`src/rtl/kws_decision_unit_pkg.sv`:
```
// Shared definitions for the keyword-spotting decision unit: default
// geometry, FSM state type and a small index-width helper.
package kws_decision_unit_pkg;

    localparam int unsigned KWS_DEF_NUM_KEYWORDS = 10;
    localparam int unsigned KWS_DEF_ACTIV_BITS   = 8;

    typedef enum logic {
        ST_ACCUM  = 1'b0,
        ST_DECIDE = 1'b1
    } kws_state_e;

    // Width of a class index; never narrower than one bit.
    function automatic int unsigned kws_idx_width(input int unsigned n);
        return (n > 1) ? $clog2(n) : 1;
    endfunction

endpackage

```
`src/rtl/kws_score_history.sv`:
```
// Per-class score history ring. All classes share one frame pointer; the
// oldest entry for the addressed class is read combinationally so it can be
// replaced by the new score in the same cycle.
module kws_score_history
    import kws_decision_unit_pkg::*;
#(
    parameter int unsigned NUM_KEYWORDS  = KWS_DEF_NUM_KEYWORDS,
    parameter int unsigned ACTIV_BITS    = KWS_DEF_ACTIV_BITS,
    parameter int unsigned SMOOTH_FRAMES = 8,
    localparam int unsigned IDXW = kws_idx_width(NUM_KEYWORDS),
    localparam int unsigned PTRW = $clog2(SMOOTH_FRAMES)
) (
    input  logic                  clk,
    input  logic                  rst_n,
    input  logic                  clear_i,
    input  logic                  wr_en_i,
    input  logic [IDXW-1:0]       cls_i,
    input  logic [ACTIV_BITS-1:0] data_i,
    input  logic                  advance_i,
    output logic [ACTIV_BITS-1:0] oldest_o
);

    logic [ACTIV_BITS-1:0] mem_q [NUM_KEYWORDS][SMOOTH_FRAMES];
    logic [PTRW-1:0]       ptr_q;

    assign oldest_o = mem_q[cls_i][ptr_q];

    // Storage update: flush on clear, otherwise overwrite oldest and step the
    // pointer once per completed frame (power-of-two depth wraps naturally).
    always_ff @(posedge clk or negedge rst_n) begin
        if (!rst_n) begin
            ptr_q <= '0;
            for (int unsigned c = 0; c < NUM_KEYWORDS; c++) begin
                for (int unsigned f = 0; f < SMOOTH_FRAMES; f++) begin
                    mem_q[c][f] <= '0;
                end
            end
        end else if (clear_i) begin
            ptr_q <= '0;
            for (int unsigned c = 0; c < NUM_KEYWORDS; c++) begin
                for (int unsigned f = 0; f < SMOOTH_FRAMES; f++) begin
                    mem_q[c][f] <= '0;
                end
            end
        end else begin
            if (wr_en_i) begin
                mem_q[cls_i][ptr_q] <= data_i;
            end
            if (advance_i) begin
                ptr_q <= ptr_q + 1'b1;
            end
        end
    end

endmodule

```
`src/rtl/kws_decision_unit.sv`:
```
// Keyword-spotting decision unit: ingests one score per class per frame,
// keeps a moving average per class, tracks the best non-reject class and
// reports a detection once the window is warm, holdoff has expired and the
// best average reaches the threshold.
module kws_decision_unit
    import kws_decision_unit_pkg::*;
#(
    parameter int unsigned NUM_KEYWORDS  = KWS_DEF_NUM_KEYWORDS,
    parameter int unsigned ACTIV_BITS    = KWS_DEF_ACTIV_BITS,
    parameter int unsigned SMOOTH_FRAMES = 8,
    parameter int unsigned REJECT_CLASS  = 0,
    localparam int unsigned IDXW = kws_idx_width(NUM_KEYWORDS)
) (
    input  logic                    clk,
    input  logic                    rst_n,
    input  logic [ACTIV_BITS-1:0]   score_in,
    input  logic                    score_valid,
    input  logic                    score_last,
    output logic                    score_ready,
    input  logic [ACTIV_BITS-1:0]   threshold,
    input  logic [7:0]              holdoff_frames,
    input  logic                    soft_clear,
    output logic [NUM_KEYWORDS-1:0] kws_result,
    output logic [IDXW-1:0]         kws_index,
    output logic                    kws_valid,
    output logic                    frame_err
);

    localparam int unsigned LOG2_SF = $clog2(SMOOTH_FRAMES);
    localparam int unsigned SUMW    = ACTIV_BITS + LOG2_SF;
    localparam int unsigned FSW     = $clog2(SMOOTH_FRAMES + 1);

    localparam logic [IDXW-1:0] LAST_CLS = IDXW'(NUM_KEYWORDS - 1);
    localparam logic [IDXW-1:0] REJ_CLS  = IDXW'(REJECT_CLASS);
    localparam logic [FSW-1:0]  FS_FULL  = FSW'(SMOOTH_FRAMES);

    // Registered state
    kws_state_e               state_q;
    logic                     ready_q;
    logic                     valid_q;
    logic                     err_q;
    logic [NUM_KEYWORDS-1:0]  result_q;
    logic [IDXW-1:0]          index_q;
    logic [IDXW-1:0]          cls_q;
    logic [FSW-1:0]           frames_q;
    logic [7:0]               holdoff_q;
    logic [ACTIV_BITS-1:0]    best_avg_q;
    logic [IDXW-1:0]          best_idx_q;
    logic                     best_vld_q;
    logic [SUMW-1:0]          sum_q [NUM_KEYWORDS];

    // Next-state / combinational terms
    logic                     accept;
    logic                     is_last_cls;
    logic                     frame_done;
    logic                     frame_bad;
    logic [ACTIV_BITS-1:0]    oldest;
    logic [SUMW-1:0]          sum_d;
    logic [ACTIV_BITS-1:0]    avg_d;
    logic                     take;
    logic [ACTIV_BITS-1:0]    best_avg_d;
    logic [IDXW-1:0]          best_idx_d;
    logic                     best_vld_d;
    logic [FSW-1:0]           frames_d;
    logic                     detect;
    logic [NUM_KEYWORDS-1:0]  onehot;

    kws_score_history #(
        .NUM_KEYWORDS  (NUM_KEYWORDS),
        .ACTIV_BITS    (ACTIV_BITS),
        .SMOOTH_FRAMES (SMOOTH_FRAMES)
    ) u_history (
        .clk       (clk),
        .rst_n     (rst_n),
        .clear_i   (soft_clear),
        .wr_en_i   (accept),
        .cls_i     (cls_q),
        .data_i    (score_in),
        .advance_i (frame_done),
        .oldest_o  (oldest)
    );

    // Handshake decode, running-sum update, argmax candidate and detection test.
    // The decision is resolved on the last score's handshake so the registered
    // outputs appear in the DECIDE cycle, one cycle after that handshake.
    always_comb begin
        accept      = score_valid && ready_q && (state_q == ST_ACCUM) && !soft_clear;
        is_last_cls = (cls_q == LAST_CLS);
        frame_done  = accept && is_last_cls && score_last;
        frame_bad   = accept && (score_last != is_last_cls);

        sum_d = sum_q[cls_q] + SUMW'(score_in) - SUMW'(oldest);
        avg_d = sum_d[SUMW-1:LOG2_SF];

        // Strict greater-than keeps the lowest index on ties.
        take       = (cls_q != REJ_CLS) && (!best_vld_q || (avg_d > best_avg_q));
        best_avg_d = take ? avg_d : best_avg_q;
        best_idx_d = take ? cls_q : best_idx_q;
        best_vld_d = best_vld_q || (cls_q != REJ_CLS);

        frames_d = (frames_q == FS_FULL) ? frames_q : frames_q + 1'b1;

        detect = frame_done && (frames_d == FS_FULL) && (holdoff_q == 8'd0)
                 && best_vld_d && (best_avg_d >= threshold);

        onehot             = '0;
        onehot[best_idx_d] = 1'b1;
    end

    // Per-class running sums: cleared together with the history.
    always_ff @(posedge clk or negedge rst_n) begin
        if (!rst_n) begin
            for (int unsigned c = 0; c < NUM_KEYWORDS; c++) begin
                sum_q[c] <= '0;
            end
        end else if (soft_clear) begin
            for (int unsigned c = 0; c < NUM_KEYWORDS; c++) begin
                sum_q[c] <= '0;
            end
        end else if (accept) begin
            sum_q[cls_q] <= sum_d;
        end
    end

    // Frame FSM with class counter, warm-up/holdoff counters, argmax and
    // registered outputs.
    always_ff @(posedge clk or negedge rst_n) begin
        if (!rst_n) begin
            state_q    <= ST_ACCUM;
            ready_q    <= 1'b0;
            valid_q    <= 1'b0;
            err_q      <= 1'b0;
            result_q   <= '0;
            index_q    <= '0;
            cls_q      <= '0;
            frames_q   <= '0;
            holdoff_q  <= '0;
            best_avg_q <= '0;
            best_idx_q <= '0;
            best_vld_q <= 1'b0;
        end else begin
            valid_q <= 1'b0;
            err_q   <= 1'b0;
            if (soft_clear) begin
                state_q    <= ST_ACCUM;
                ready_q    <= 1'b1;
                cls_q      <= '0;
                frames_q   <= '0;
                holdoff_q  <= '0;
                best_avg_q <= '0;
                best_idx_q <= '0;
                best_vld_q <= 1'b0;
            end else begin
                case (state_q)
                    ST_ACCUM: begin
                        ready_q <= 1'b1;
                        if (frame_bad) begin
                            err_q      <= 1'b1;
                            cls_q      <= '0;
                            best_avg_q <= '0;
                            best_idx_q <= '0;
                            best_vld_q <= 1'b0;
                        end else if (frame_done) begin
                            state_q    <= ST_DECIDE;
                            ready_q    <= 1'b0;
                            cls_q      <= '0;
                            frames_q   <= frames_d;
                            best_avg_q <= '0;
                            best_idx_q <= '0;
                            best_vld_q <= 1'b0;
                            if (detect) begin
                                valid_q   <= 1'b1;
                                result_q  <= onehot;
                                index_q   <= best_idx_d;
                                holdoff_q <= holdoff_frames;
                            end else if (holdoff_q != 8'd0) begin
                                holdoff_q <= holdoff_q - 8'd1;
                            end
                        end else if (accept) begin
                            cls_q      <= cls_q + 1'b1;
                            best_avg_q <= best_avg_d;
                            best_idx_q <= best_idx_d;
                            best_vld_q <= best_vld_d;
                        end
                    end
                    ST_DECIDE: begin
                        state_q <= ST_ACCUM;
                        ready_q <= 1'b1;
                    end
                    default: begin
                        state_q <= ST_ACCUM;
                        ready_q <= 1'b1;
                    end
                endcase
            end
        end
    end

    assign score_ready = ready_q;
    assign kws_valid   = valid_q;
    assign frame_err   = err_q;
    assign kws_result  = result_q;
    assign kws_index   = index_q;

endmodule

```
`config.mk`:
```
export PLATFORM = asap7
export DESIGN_NAME = kws_decision_unit
export DESIGN_NICKNAME = d
export VERILOG_FILES = /design/src/rtl/kws_decision_unit_pkg.sv /design/src/rtl/kws_score_history.sv /design/src/rtl/kws_decision_unit.sv
export SDC_FILE = /design/constraint.sdc
export NUM_CORES = 2
export LEC_CHECK = 0
export BUFFER_PORTS_ARGS = -buffer_cell BUFx2_ASAP7_75t_R
export CAP_MARGIN = 40
export CORE_ASPECT_RATIO = 0.6
export CORE_MARGIN = 1
export CORE_UTILIZATION = 50
export CORNER = WC
export CTS_BUF_LIST = BUFx4_ASAP7_75t_R
export DETAILED_ROUTE_END_ITERATION = 10
export PLACE_DENSITY_LB_ADDON = 0.08
export SLEW_MARGIN = 20
export SYNTH_ARGS = -nofsm -noshare
export SYNTH_HDL_FRONTEND = slang
export SYNTH_SLANG_ARGS = --single-unit
```
`constraint.sdc`:
```
# times in ps, capacitances in fF
create_clock -name clk -period 3880 [get_ports clk]
set_input_delay 776 -clock clk [delete_from_list [all_inputs] [get_ports clk]]
set_output_delay 776 -clock clk [all_outputs]
set_load 1 [all_outputs]
```
==> out/qor.txt <==
run status: completed
I/O pin cnt: 46
Area Overhead vs Synth: 7.43%
first-pass GRT wire length: 26.7 mm
Hold Crit Class: reg2reg
Arrival @ worst endpoint: 2450 ps
Worst Path Buf+Inv: 7
Die X-Extent: 48.3 um
vias in the first global route: 39676
I/O Buffers: 45
Final Hold Fails: 0
vias per inst: 9.38
CTS tree: built
clock input transition at the sequential cells of the worst setup and hold paths: 29 ps
die height: 29.8 um
actual slew at the worst max-slew pin: 261 ps
Antenna Nets Post-Route: 0
critical path required time: 4055 ps
RSZ-0062 raised after global routing: no
nets: 4928
Crit path max-delay family: simple AND/OR/NAND/NOR gates
Relative slew margins: 18.5%
H-Tree Depth: 4
CORE AREA: 1270 sq um
post-synthesis instance area: 644 sq um
Ys Warns: 1
Post-CTS Resized: 0
layout cell share with drive strength beyond 1: 19.9%
CP startpoint kind: register
slowest stage cell on the critical path: OR5x1
Mapped Cells: 4253
Seq/Total Area, Yosys: 47.1%
Worst-Skew Late Latency: 191 ps
diodes inserted: 0
fin crit share: 58.6%
root buffer cell: BUFx4
wire per inst: 3.60 um
power per cell area: 505 nW/um^2
Filler cells: 6678
Placed Area: 665 sq um
slowest stage delay, CP: 131 ps
fin crit period: 2275 ps
Total Wirelength: 18.8 mm
DR pass1 iterations: 6
total clock sinks: 800
Num CTS Buffers: 139
hold buffer count at cts: 0
final number of setup-violating endpoints: 0
Max Clock Freq: 440 MHz
maximum fanout along the worst path: 75
grt ovf: 0
Max Root-Sink Buffers: 3
Fin Clk Skew: 14.6 ps
GRT Util Overall: 15.2%
DRC: 0
Final Non-Filler Cells: 5233
Pleak: 7470 nW
Setup CP Type: reg2reg
postcts setup bufs: 0
commonest cells after routing, fill and taps aside: DFFASRHQNx1, TIEHIx1, OAI21x1
hpwl dp: 11.8 mm
vias: 49082
setup_tns: 0 ps
Initial Util: 50.6%
largest net degree at the start of global routing: 91
site row count: 102
Yosys reg bits: 800
maxcap violations: 0
cell total after placement: 4988
multi-input logic area: 296 sq um
maximum vdd drop: 0.447 mV
mean area per synthesized cell: 0.152 sq um
final slew viol count: 0
Crit. End Element: register
FF/Latch Area: 303 sq um
full die area: 1440 sq um
1st-iter DRT viols: 1463
final instance area: 692 sq um
GPL Wtd Cong: 0.601
Synth cell types: 44
## metrics by stage
stage	power [mW]	hold slack (ps)	utilization (%)	setup WS [ps]
floorplan	0.192	77.1	-	2025
global placement	0.204	79.7	52.2	1660
detailed placement	0.205	79.9	52.2	1640
CTS	0.347	80.1	53.9	1631
global route	0.360	82.3	54.3	1560
finish	0.350	79.6	54.3	1605
## cell usage after synthesis
| cell | count | area share [%] |
|---|---|---|
| NAND2x2 | 1 | 0.023 |
| AOI221x1 | 1 | 0.032 |
| BUFx6f | 4 | 0.091 |
| OA211x2 | 179 | 3.2 |
| OR4x1 | 159 | 2.5 |
| OR3x1 | 375 | 5.1 |
| OA31x2 | 2 | 0.068 |
| OA33x2 | 1 | 0.023 |
| BUFx3 | 9 | 0.12 |
| INVx1 | 240 | 1.6 |
| FAx1 | 9 | 0.29 |
| AO22x1 | 7 | 0.14 |
| AO31x2 | 1 | 0.036 |
| XOR2x2 | 3 | 0.075 |
| BUFx2 | 456 | 5.2 |
| AND5x1 | 11 | 0.20 |
| NOR2x1 | 30 | 0.41 |
| AO21x1 | 313 | 4.2 |
| NAND3x1 | 5 | 0.12 |
| AOI21x1 | 9 | 0.16 |
| AO32x1 | 15 | 0.27 |
| OR5x1 | 1 | 0.018 |
| MAJx2 | 14 | 0.29 |
| AOI22x1 | 2 | 0.045 |
| AO222x2 | 3 | 0.081 |
| OA22x2 | 2 | 0.045 |
| XNOR2x2 | 23 | 0.57 |
| OA221x2 | 1 | 0.036 |
| DFFASRHQNx1 | 800 | 47 |
| AND2x2 | 126 | 1.7 |
| OA222x2 | 28 | 0.76 |
| AO33x2 | 2 | 0.045 |
| OA21x2 | 102 | 1.6 |
| AOI211x1 | 3 | 0.081 |
| TIEHIx1 | 1 | 0.0068 |
| OR2x2 | 105 | 1.4 |
| AND3x1 | 34 | 0.46 |
| OAI22x1 | 314 | 7.1 |
| NAND2x1 | 236 | 3.2 |
| OAI21x1 | 569 | 10 |
| AO221x1 | 41 | 0.93 |
| AO211x2 | 1 | 0.036 |
| INVx2 | 1 | 0.0091 |
| AND4x1 | 14 | 0.22 |
## logic make-up after synthesis
family / synth area share, %
AO/OA/AOI/OAI: 29.3
AND/OR/NAND/NOR: 15.4
flip-flops: 47.1
buffers and inverters: 7.01
XOR/XNOR: 0.647
adder cells (fa/ha/maj): 0.570
other: 0.00679
## layer usage
metal	GRT usage [%]	wire length [um]	up-vias	share of wire, %
M7	0	0	-	0
M2	41.2	7010	28384	37
M3	26.4	8220	4636	44
M5	2.35	335	8	1.8
M4	5.97	3240	330	17
M6	0.145	19	0	0.10
M1	-	-	15724	-
## worst paths after layout
kind	startpoint	end	slack, ps	cells after the start
min in group asynchronous	rst_n	u_history.mem_q[564]	595	1
max	cls_q[0]	holdoff_q[5]	1605	30
min reg2reg	u_history.mem_q[503]	u_history.mem_q[503]	80	1
max in group asynchronous	rst_n	kws_result[6]	2736	4
max reg2reg	cls_q[0]	holdoff_q[5]	1605	30
min	u_history.mem_q[503]	u_history.mem_q[503]	80	1
## cell type report
cell class | count | share of cell area (%)
Tap cell | 256 | 1.08
Clock buffer | 200 | 2.95
Multi-Input combinational cell | 2742 | 42.7
Tie cell | 800 | 5.05
Inverter | 241 | 1.54
Timing Repair Buffer | 166 | 2.58
Sequential cell | 800 | 43.8
Clock inverter | 28 | 0.238
## power by group
group / switching, mW / internal [mW]
Clock: 0.0719 / 0.0729
Combinational: 0.0614 / 0.0282
Sequential: 0.00121 / 0.106
Total: 0.135 / 0.208
## state kept, by name (all words and copies together), names as in the netlist, 4 cells and up
| name | flops |
|---|---|
| sum_q | 110 |
| u_history.mem_q | 640 |
| best_avg_q | 8 |
| cls_q | 4 |
| kws_index | 4 |
| holdoff_q | 8 |
| kws_result | 10 |
| best_idx_q | 4 |
| frames_q | 4 |
(Power assumes the default switching activity.)
